--- config.mk ---
export PLATFORM = ihp-sg13g2
export DESIGN_NAME = lfsr_gen
export DESIGN_NICKNAME = d
export VERILOG_FILES = /design/src/rtl/lfsr_gen.sv
export SDC_FILE = /design/constraint.sdc
export NUM_CORES = 1
export LEC_CHECK = 0
export BUFFER_PORTS_ARGS = -buffer_cell sg13g2_buf_2
export CORE_UTILIZATION = 50
export CTS_BUF_LIST = sg13g2_buf_4 sg13g2_buf_8
export DETAILED_ROUTE_END_ITERATION = 12
export GPL_TIMING_DRIVEN = 1
export PLACE_DENSITY = 0.8
export SYNTH_ARGS = -nofsm -noshare
export SYNTH_HDL_FRONTEND = slang
export SYNTH_SLANG_ARGS = --single-unit
--- constraint.sdc ---
create_clock -name clk_i -period 3.1 [get_ports clk_i]
set_clock_uncertainty 0.05 [all_clocks]
set_input_delay 0 -clock clk_i [delete_from_list [all_inputs] [get_ports clk_i]]
set_output_delay 0 -clock clk_i [all_outputs]
set_load 0.005 [all_outputs]
--- src/rtl/lfsr_gen.sv ---
// lfsr_gen: parametrised Fibonacci LFSR with a valid/ready output stream,
// run-time seed load and all-zero lockup recovery.
// Optional: define LFSR_GEN_STEP_CNT_EN to add step_cnt_o (accepted-beat count).
module lfsr_gen #(
    parameter int unsigned WIDTH = 32,
    parameter logic [63:0] TAPS  = 64'h0000_0000_088C_8892,
    parameter logic [63:0] SEED  = 64'h0000_0000_00BD_43C4,
    parameter int unsigned STEP  = 1
) (
    input  logic             clk_i,
    input  logic             reset_i,
    input  logic             en_i,
    input  logic             seed_we_i,
    input  logic [WIDTH-1:0] seed_i,
    output logic             rnd_valid_o,
    input  logic             rnd_ready_i,
    output logic [STEP-1:0]  rnd_o,
    output logic [WIDTH-1:0] state_o,
    output logic             lockup_o
`ifdef LFSR_GEN_STEP_CNT_EN
    ,
    output logic [31:0]      step_cnt_o
`endif
);

    localparam logic [WIDTH-1:0] TAPS_W = TAPS[WIDTH-1:0];
    localparam logic [WIDTH-1:0] SEED_W = SEED[WIDTH-1:0];

    typedef enum logic {
        IDLE = 1'b0,
        RUN  = 1'b1
    } fsm_e;

    fsm_e             fsm_q;
    logic [WIDTH-1:0] state_q;
    logic [WIDTH-1:0] state_d;
    logic [WIDTH-1:0] step_d;
    logic             lockup_q;
    logic             lockup_d;
    logic             valid;
    logic             accept;
    logic             zero_state;

    // A seed write hides the beat so the consumer never takes a stale word.
    assign valid      = (fsm_q == RUN) && !seed_we_i;
    assign accept     = valid && rnd_ready_i;
    assign zero_state = (state_q == '0);

    // STEP single shifts unrolled; feedback enters bit 0 each time.
    always_comb begin
        step_d = state_q;
        for (int i = 0; i < int'(STEP); i++) begin
            step_d = {step_d[WIDTH-2:0], ^(step_d & TAPS_W)};
        end
    end

    // Next state: seed load beats lockup recovery, which beats an advance.
    always_comb begin
        state_d  = state_q;
        lockup_d = 1'b0;
        if (seed_we_i) begin
            if (seed_i == '0) begin
                state_d  = SEED_W;
                lockup_d = 1'b1;
            end else begin
                state_d = seed_i;
            end
        end else if (zero_state) begin
            state_d  = SEED_W;
            lockup_d = 1'b1;
        end else if (accept) begin
            state_d = step_d;
        end
    end

    // State register and the one-cycle lockup pulse.
    always_ff @(posedge clk_i or posedge reset_i) begin
        if (reset_i) begin
            state_q  <= SEED_W;
            lockup_q <= 1'b0;
        end else begin
            state_q  <= state_d;
            lockup_q <= lockup_d;
        end
    end

    // Stream FSM: RUN while enabled, unaffected by seed writes.
    always_ff @(posedge clk_i or posedge reset_i) begin
        if (reset_i) begin
            fsm_q <= IDLE;
        end else begin
            unique case (fsm_q)
                IDLE: if (en_i) fsm_q <= RUN;
                RUN:  if (!en_i) fsm_q <= IDLE;
                default: fsm_q <= IDLE;
            endcase
        end
    end

`ifdef LFSR_GEN_STEP_CNT_EN
    logic [31:0] cnt_q;

    // Accepted-beat counter, restarted by any seed write.
    always_ff @(posedge clk_i or posedge reset_i) begin
        if (reset_i) begin
            cnt_q <= '0;
        end else if (seed_we_i) begin
            cnt_q <= '0;
        end else if (accept) begin
            cnt_q <= cnt_q + 32'd1;
        end
    end

    assign step_cnt_o = cnt_q;
`endif

    assign rnd_valid_o = valid;
    assign rnd_o       = state_q[STEP-1:0];
    assign state_o     = state_q;
    assign lockup_o    = lockup_q;

endmodule

[Word level (Yosys, flattened, before mapping)]
Cells that the tools add are included.
Storage, ports and cells
  bits in registers: 34
  input port bits: 37
  output and inout bits: 35
  logic and storage cells: 18
Operators by class
  multiplexer cells: 8
  reductions and logical operators: 7
Operator list (number)
  $mux W32: 4
  $logic_not A32 Y1: 2
  $reduce_xor A32 Y1: 1
  $mux W1: 4
  $reduce_bool A3 Y1: 1
  $logic_and A1 B1 Y1: 2
  $logic_not A1 Y1: 1

[Depth between registers and ports, before layout]
Gate-level depths: netlist (run 1).
  word-level depth: 6
  mapped depth: 7

[Least setup slack after synthesis (run 1)]
Ideal clock, no wire load.
  path type: flip-flop to flip-flop
  from: register state_q[29] (netlist: state_o[29])
  to: register state_q[14] (netlist: state_o[14])
  setup time: 0.122 ns
  arrival: 0.976 ns
  data required time: 2.928 ns
  setup slack: 1.952 ns
  cell stages (with the launch flop): 8
  path buffers: 1
  period minus slack after synthesis: 1.148 ns
  cells stage by stage: dfrbpq_1 nor4_2 nand4_1 nor4_2 inv_1 a21oi_2 buf_8 o21ai_1
On the way
  word-level cells in the longest chain between the ends: 3
  elaborated cells on any way between the ends: 4
  those cells by class: 2 x mux; 2 x reduce/logical
Ends and longest elaborated chain
  start, declared: RTL line 35  | logic [WIDTH-1:0] state_q;
  start signal, assigned: RTL line 82  | state_q <= state_d;
  $logic_not A32 Y1 *: RTL line 47  | assign zero_state = (state_q == '0);
  $mux W32: RTL line 68  | end else if (zero_state) begin
  $mux W32: RTL line 61  | if (seed_we_i) begin
Mark *: on every way between the ends. The rest lies on a longest branch, timed or not.
A chain may end at the register's enable or synchronous reset.

[Final worst setup path (run 1)]
  from: register state_q[0] (netlist: state_o[0])
  to: register state_q[2] (netlist: state_o[2])
The elaborated chain is that of the path after synthesis.

==> impl_results.md, run 1 <==
* FF-to-FF setup slack at 1.58 ns
* Syn Nets at 268
* Metal4 GRT Util at 0.00612
* Most common cell after layout, fill and taps aside: buf_2
* Post-CTS Resized at 0
* Seq pwr share at 0.613
* Fin crit share at 0.489
* Wire per inst at approximately 26 microns
* Simple-gate area share of the yosys netlist at 0.199
* Synth Register Bits at 34
* Startpoint types: flop
* Final hold vios at 0
* Hold wc startpoint: seed_i[28]
* Worst Hold End: state_o[28]$_DFFE_PP0P_
* Pins over their fanout limit at 0
* Yosys warns at 1
* Detailed Place HPWL at approximately 7000 microns
* Die height at between 100 and 150 microns
* Compound-Gate Fraction of Synth Area at 0.160
* Pwr per Cell Area at 248 nW/um^2
* Routed wire length at just over 9000 microns
* Worst skew pair latency at between 0.2 and 0.25 ns
* Grt total ovfl at 0
* First-pass GRT wire length at 14100 microns
* Hold buffer count at cts at 22
* Outcome: complete, no violations
* Vias in the first global route at 2050
* Max cap viols at 0
* Starting density of the core at 0.529
* Post-synthesis mux area share at 0.0367
* Sw Ratio at 0.222
* Worst Hold Depth at 4
* CTS Sinks at 34
* Crit Path Class: reg2reg
* Place WS at 1.63 ns
* Post-Syn Area per Cell at 15.0 sq um
* Unrepaired setup endpoints after global routing: false
* DRT iter0 DRCs at 186
* Residual DRC at 0
* Leak Pwr at 153 nW
* Area Overhead vs Synth at 34.3%
* Xor/xnor share of the synthesized area at 0.0335
* Rows at 21
* GP Congestion at between 0.5 and 0.6
* Initial antenna violation count at 0
* Critical R2R Launch: state_o[0]$_DFFE_PP0P_
* Internal power at 0.000896 W
* CTS buffer count at 9
* Arr. time, crit path at 1.55 ns
* Hold WC Path Type: in2reg
* Power share of the combinational group at 0.197
* First-pass iteration count of the detailed router at 4
* Max Clock Freq at 0.660 GHz
* Maximum vdd drop at 1.88 mV
* Commonest cells after routing, fill and taps aside: buf_2, inv_1, dfrbpq_1
* Post-Syn Area at 3460 sq um
* Synth Instances at roughly 230
* Netlist cell types at 22
* Layout cell share with drive strength beyond 1 at 0.243
* DIE AREA at between 10000 and 15000 sq um
* Antenna cells at 0
* Die Wd at roughly 120 microns
* Setup-failing EPs final at 0
* Psw at 0.000256 W
* Post-Route Setup TNS at 0 ns
* GR peak layer: Metal2
* Remaining antenna violation count at 0
* Footprint of the multi-input gates at 1490 sq um
* Via density at 5.95
* Worst Tran Pin Value at approximately 0.31 ns
* Slew headroom at 0.876
* Core area at 6550 sq um
* Slew Viols, Final at 0
* Post-CTS setup buffers at 0
* Clk pin slew, worst setup/hold paths at 0.04 ns
* Register area share after synthesis at 0.481
* CTS Buffer Depth at 2
* CP Max Fanout at 8
* Port bufs at 71
* Total GRT Usage at 0.0923
* Endpoint class of the critical path: flop
* Metal2 usage at 0.236
* CTS root buffer: buf_4
* Nets at 379
* CTS tree: built
* Reg2Reg Depth at 8
* Largest family of logic cells by synthesized area: simple AND/OR/NAND/NOR gates
* GR Util Metal3 at 0.140
* Minimum clock period at 1.52 ns
* Largest net degree at the start of global routing at 9
* H-Tree Level Count at 3
* Filler cells at 304
* Final setup margin at approximately 1.6 ns
* RR Endpoint: state_o[2]$_DFFE_PP1P_
* FF+latch area at approximately 1700 sq um
* I/O pin count at 72
* Well Taps at 0
* Clock power share at 0.190
* Vias at around 2k
* CP Data Required Time at 3.14 ns
synth_stat cells:
| cell type | n | share of area |
|---|---|---|
| a21oi_1 | 18 | 0.047 |
| a21oi_2 | 1 | 0.0042 |
| a22oi_1 | 13 | 0.041 |
| and2_1 | 13 | 0.034 |
| buf_1 | 7 | 0.015 |
| buf_2 | 4 | 0.010 |
| buf_4 | 1 | 0.0042 |
| buf_8 | 1 | 0.0068 |
| dfrbpq_1 | 34 | 0.48 |
| inv_1 | 34 | 0.053 |
| mux2_1 | 7 | 0.037 |
| nand2_1 | 26 | 0.054 |
| nand2b_1 | 1 | 0.0026 |
| nand4_1 | 6 | 0.019 |
| nor2_1 | 12 | 0.025 |
| nor2b_1 | 6 | 0.016 |
| nor3_1 | 1 | 0.0026 |
| nor3_2 | 1 | 0.0047 |
| nor4_1 | 9 | 0.028 |
| nor4_2 | 2 | 0.013 |
| o21ai_1 | 26 | 0.068 |
| xnor2_1 | 8 | 0.034 |
cells by family after synthesis:
family / count (synthesis)
XOR/XNOR: 8
buffers and inverters: 47
flip-flops: 34
AO/OA/AOI/OAI: 58
multiplexers: 7
AND/OR/NAND/NOR: 77
cell type report:
type / count / area share
Timing Repair Buffer: 113 / 0.247
Inverter: 34 / 0.0398
Clock inverter: 6 / 0.00702
Multi-Input combinational cell: 150 / 0.320
Sequential cell: 34 / 0.358
Clock buffer: 9 / 0.0281
metrics by stage:
| step | instance area [sq um] | std cells | util | total power [W] | hold WS, ns |
|---|---|---|---|---|---|
| final | 4650 | 346 | 0.710 | 0.00115 | 0.0116 |
| after global routing | 4650 | 346 | 0.710 | 0.00121 | 0.00986 |
| after CTS | 4650 | 346 | 0.710 | 0.00116 | 0.00146 |
| after detailed placement | 4130 | 309 | 0.630 | 0.000921 | 0.0416 |
| after global placement | 4130 | 309 | 0.630 | 0.000914 | 0.0416 |
| after floorplan | 3460 | 231 | - | 0.000817 | -0.0178 |
state kept, by name (all words and copies together), names as in the netlist:
register  flops
state_o      32
fsm_q         1
lockup_o      1
power groups by stage:
stage | registers, W | logic (W) | clock network (W)
3_3_place_gp | 0.000709 | 0.000205 | 0
3_5_place_dp | 0.000713 | 0.000208 | 0
6_report | 0.000707 | 0.000227 | 0.000219
5_1_grt | 0.000712 | 0.000250 | 0.000245
2_1_floorplan | 0.000701 | 0.000116 | 0
4_1_cts | 0.000707 | 0.000227 | 0.000224
worst max-delay path by stage:
stage / from / end
finish: state_o[0]$_DFFE_PP0P_ / state_o[2]$_DFFE_PP1P_
detailed placement: state_o[29]$_DFFE_PP0P_ / state_o[2]$_DFFE_PP1P_
floorplan: state_o[29]$_DFFE_PP0P_ / state_o[14]$_DFFE_PP1P_
global placement: state_o[11]$_DFFE_PP0P_ / state_o[2]$_DFFE_PP1P_
CTS: state_o[29]$_DFFE_PP0P_ / state_o[2]$_DFFE_PP1P_
global route: state_o[18]$_DFFE_PP1P_ / state_o[2]$_DFFE_PP1P_
metal layers:
layer	wire, microns	up-vias
Metal2	4650	947
Metal4	533	0
Metal5	0	-
Metal3	3920	81
Metal1	-	1030
critical path, stage by stage (launching register included):
cell	delay, ns
dfrbpq_1	0.23
nor4_2	0.14
nand4_1	0.19
nor4_2	0.19
nor3_2	0.07
buf_1	0.16
buf_1	0.18
nand2_1	0.09
o21ai_1	0.09
No activity file was read; power rests on OpenSTA's default activity.
==> run 2, diff against run 1 <==
- clock period: 3.1 -> 1.4 ns (I/O delays scaled with it)
==> impl_results.md, run 2 (synthesis gave the netlist of run 1 again) <==
* Worst skew pair latency at 0.23 ns
* Minimum clock period at 1.42 ns
* Worst stage delay on the critical path at 0.37 ns
* CP Data Required Time at roughly 1.5 ns
* Leak Pwr at 140 nW
* CP Max Fanout at 8
* Initial antenna violation count at 0
* Routed wire length at approximately 10000 microns
* Endpoint class of the critical path: flop
* DR WL Metal4 at 603 microns
* Place WS at between 0.05 and 0.06 ns
* DIE AREA at around 14000 sq um
* Residual DRC at 0
* FF+latch area at 1670 sq um
* GP Congestion at about 0.52
* Clk pin slew, worst setup/hold paths at 0.04 ns
* First-pass GRT wire length at 14200 microns
* Vias at roughly 2.2k
* CP Launch Point: seed_i[12]
* CTS Buffer Depth at 2
* Crit path max-delay family: simple AND/OR/NAND/NOR gates
* Hold wc startpoint: seed_i[8]
* Starting density of the core at 0.529
* Outcome: finished with violations
* CTS buffer count at 9
* Crit path max-delay cell type: dlygate4sd3_1
* Core area at 6550 sq um
* Die Wd at 118 microns
* Metal2 wire length at 4920 microns
* Max cap viols at 0
* CTS tree: built
* Maximum vdd drop at 6.34 mV
* Largest net degree at the start of global routing at 9
* CTS root buffer: buf_4
* Max reg flops at 32
* Final setup margin at -0.0237 ns
* First-pass iteration count of the detailed router at 4
* Rows at 21
* CP cell instances: dlygate4sd3_1 > buf_2 > nor4_1 > nand4_1 > nor2_1 > nor2_1 > buf_2 > a22oi_1 > o21ai_1
* Commonest cells after routing, fill and taps aside: buf_2, inv_1, dfrbpq_1
* Filler cells at 287
* Max Clock Freq at 0.702 GHz
* Footprint of the multi-input gates at 1500 sq um
* Antenna cells at 0
* Slew Viols, Final at 0
* Setup-failing EPs final at 2
* Grt total ovfl at 0
* Total GRT Usage at 0.0920
* Critical R2R Launch: state_o[14]$_DFFE_PP1P_
* Worst Tran Pin Value at 0.339 ns
* Final hold vios at 0
* Layout cell share with drive strength beyond 1 at 0.282
* Port bufs at 71
* Pwr per Cell Area at approximately 530 nW/um^2
* Startpoint types: input port
* Most common cell after layout, fill and taps aside: buf_2
* CP bufs+invs at 3
* H-Tree Level Count at 3
* Unrepaired setup endpoints after global routing: true
* Detailed Place HPWL at 6880 microns
* Violated checks: negative setup slack
* Area Overhead vs Synth at 42.6%
* Vias in the first global route at 2136
* Wire per inst at 26.7 microns
* Nets at between 300 and 400
* Slew headroom at 0.865
* Die height at 118 microns
* DRT iter0 DRCs at 227
* Fin crit share at 1.02
* CTS Sinks at 34
* Hold WC Path Type: in2reg
* Via density at 5.89
* Arr. time, crit path at 1.48 ns
* Well Taps at 0
* Pins over their fanout limit at 0
* I/O pin count at 72
* Design Power at 0.00263 W
* Remaining antenna violation count at 0
* Crit Path Class: in2reg
* Routed length on Metal3 at 4210 microns
-- run 2: what timing repair did --
| item | CTS | global route |
|---|---|---|
| setup endpoints to repair | 0 | 27 |
| hold buffers | 24 | 1 |
| endpoints found under the hold margin | 24 | 1 |
| setup buffers | 0 | 5 |
| resized for setup | 0 | 19 |
-- run 2: worst paths after layout --
path / slack, ns / end / cells past startpoint
max in group asynchronous: 0.56 / state_o[3]$_DFFE_PP0P_ / 4
min: 0.01 / state_o[8]$_DFFE_PP1P_ / 4
min in group asynchronous: 0.40 / state_o[19]$_DFFE_PP1P_ / 3
min reg2reg: 0.26 / state_o[26]$_DFFE_PP0P_ / 2
max reg2reg: 0.06 / state_o[23]$_DFFE_PP1P_ / 8
max: -0.02 / state_o[9]$_DFFE_PP1P_ / 9
-- run 2: final cells by class --
type	instances	share of cell area
Sequential cell	34	0.339
Clock inverter	6	0.00661
Timing Repair Buffer	132	0.287
Multi-Input combinational cell	150	0.303
Clock buffer	9	0.0265
Inverter	34	0.0375
-- run 2: report_power, final --
| part | switching [W] | internal, W |
|---|---|---|
| Sequential | 0.0000849 | 0.00147 |
| Clock | 0.000245 | 0.000248 |
| Combinational | 0.000272 | 0.000302 |
| Total | 0.000602 | 0.00203 |
-- run 2: metrics by stage --
step                cells  setup TNS, ns  hold slack, ns  utilization  instance area, sq um
floorplan             231              0         -0.0178            -                  3460
global placement      321              0          0.0409        0.648                  4250
detailed placement    321              0          0.0445        0.648                  4250
CTS                   360              0         0.00477        0.733                  4800
global route          365         -0.794          0.0114        0.754                  4940
finish                365        -0.0324         0.00988        0.754                  4940
-- run 2: metal layers --
layer	GRT usage	part of all wire	up-vias
Metal3	0.139	0.43	83
Metal5	0	0	-
Metal4	0	0.062	0
Metal2	0.242	0.51	1005
Metal1	-	-	1063
-- run 2: worst reg2reg max path: stages (launching register included) --
cell	delay, ns
dfrbpq_1	0.25
nor2b_1	0.14
nand4_1	0.13
nor4_2	0.21
nor3_2	0.11
buf_8	0.11
buf_4	0.09
nand2_1	0.06
o21ai_1	0.07
==> run 3, diff against run 2 <==
- CORE_UTILIZATION: 50 -> 40
- HOLD_SLACK_MARGIN: unset -> 0.08
- PLACE_DENSITY: 0.8 -> 0.66
==> impl_results.md, run 3 (synthesis gave the netlist of run 1 again) <==
* Arr. time, crit path at 1.42 ns
* Core area at 8400 sq um
* Antenna cells at 0
* Vias in the first global route at 2175
* Worst Hold End: state_o[4]$_DFFE_PP0P_
* Setup-failing EPs final at 0
* Routed wire length at about 9700 microns
* First-pass iteration count of the detailed router at 4
* Slew headroom at 0.877
* Leak Pwr at 238 nW
* Top sig layer: Metal4
* First-pass GRT wire length at 14400 microns
* Pwr per Cell Area at 510 nW/um^2
* Place WS at 0.0191 ns
* Largest net degree at the start of global routing at 9
* DR WL Metal4 at roughly 440 microns
* Final Instance Area at 5160 sq um
* Area Overhead vs Synth at 48.9%
* Most frequent CP cell: nor2_1
* CTS buffer count at 9
* Routed length on Metal3 at 4080 microns
* Final hold vios at 0
* Crit path max-delay family: simple AND/OR/NAND/NOR gates
* Nets at about 420
* Reg2Reg Depth at 7
* Minimum clock period at approximately 1.4 ns
* Remaining antenna violation count at 0
* Worst Tran Pin Value at just over 0.3 ns
* Max cap viols at 0
* FF-to-FF setup slack at 0.06 ns
* GP Congestion at 0.500
* I/O pin count at 72
* CP cell instances: dlygate4sd3_1 > buf_2 > nor4_1 > nand4_1 > nor2_1 > nor2_1 > buf_4 > a22oi_1 > o21ai_1
* Starting density of the core at 0.412
* CP Max Fanout at 7
* CP bufs+invs at 3
* CTS Sinks at 34
* Unrepaired setup endpoints after global routing: true
* Commonest cells after routing, fill and taps aside: buf_2, inv_1, dlygate4sd3_1
* Max reg flops at 32
* Well Taps at 0
* Critical R2R Launch: state_o[5]$_DFFE_PP0P_
* Die height at around 130 microns
* Clk pin slew, worst setup/hold paths at 0.04 ns
* CP Data Required Time at ~1.5 ns
* Initial antenna violation count at 0
* Hold wc startpoint: seed_we_i
* Post-Route Setup TNS at 0 ns
* Grt total ovfl at 0
* Residual DRC at 0
* Design Power at 0.00263 W
* CTS root buffer: buf_4
* Crit Path Class: in2reg
* CTS tree: built
* Final setup margin at 0.0343 ns
* Via density at 5.60
* Vias at about 2.1k
* Pins over their fanout limit at 0
* Die Wd at 128 microns
* Total GRT Usage at 0.0821
* H-Tree Level Count at 3
* Dpl cell area at 4270 sq um
* CP Launch Point: seed_i[11]
* Maximum vdd drop at around 5.2 mV
* Crit path max-delay cell type: dlygate4sd3_1
* Detailed Place HPWL at 7310 microns
* Max Clock Freq at approximately 0.73 GHz
* Port bufs at 71
* Endpoint class of the critical path: flop
* Outcome: complete, no violations
* Startpoint types: input port
* Worst Hold Depth at 5
* DRT iter0 DRCs at around 150
* Metal2 wire length at just over 5000 microns
* DIE AREA at 16400 sq um
* Worst skew pair latency at 0.23 ns
* Rows at 24
* CTS Buffer Depth at 2
* Layout cell share with drive strength beyond 1 at 0.264
* Fin crit share at 0.976
* RR Endpoint: state_o[24]$_DFFE_PP0P_
* Hold WC Path Type: in2reg
* Most common cell after layout, fill and taps aside: buf_2
* Worst stage delay on the critical path at 0.36 ns
* Slew Viols, Final at 0
* Wire per inst at 25.4 microns
[run 3: timing repair]
item / in CTS / in global routing
hold endpoints to repair: 35 / 0
setup buffers: 0 / 5
gates resized for setup: 0 / 14
hold buffers: 37 / 0
setup endpoints to repair: 0 / 27
[run 3: layout make-up]
| cell class | instances | area [sq um] |
|---|---|---|
| inverter | 34 | 185 |
| clock inverter | 6 | 32.7 |
| timing repair buffer | 149 | 1630 |
| clock buffer | 9 | 131 |
| sequential | 34 | 1670 |
| fill | 461 | 3250 |
| multi-input combinational | 150 | 1510 |
[run 3: report_power, final]
group | switching, W | total [W] | internal [W]
registers | 0.0000752 | 0.00155 | 0.00147
logic | 0.000273 | 0.000597 | 0.000324
clock network | 0.000238 | 0.000486 | 0.000248
total | 0.000586 | 0.00263 | 0.00204
[run 3: routing by layer]
layer | vias to the layer above | GRT usage
Metal1 | 1096 | -
Metal3 | 69 | 0.123
Metal5 | - | 0
Metal2 | 973 | 0.216
Metal4 | 0 | 0
[run 3: worst max-delay path by stage]
| stage | to | cells past startpoint |
|---|---|---|
| global placement | state_o[12]$_DFFE_PP0P_ | 7 |
| detailed placement | state_o[11]$_DFFE_PP0P_ | 7 |
| finish | state_o[21]$_DFFE_PP1P_ | 9 |
| CTS | state_o[11]$_DFFE_PP0P_ | 7 |
| global route | state_o[24]$_DFFE_PP0P_ | 7 |
| floorplan | state_o[14]$_DFFE_PP1P_ | 7 |
[run 3: worst min-delay path: stages]
cell and delay, ns:
buf_2 0.09, nor3_2 0.08, buf_8 0.09, nand2_1 0.04
o21ai_1 0.04
[run 3: through the flow]
step | hold slack, ns | utilization | cells
6_report | 0.101 | 0.614 | 382
5_1_grt | 0.106 | 0.614 | 382
4_1_cts | 0.0906 | 0.599 | 377
3_5_place_dp | 0.0437 | 0.508 | 325
3_3_place_gp | 0.0441 | 0.508 | 325
2_1_floorplan | -0.0178 | - | 231
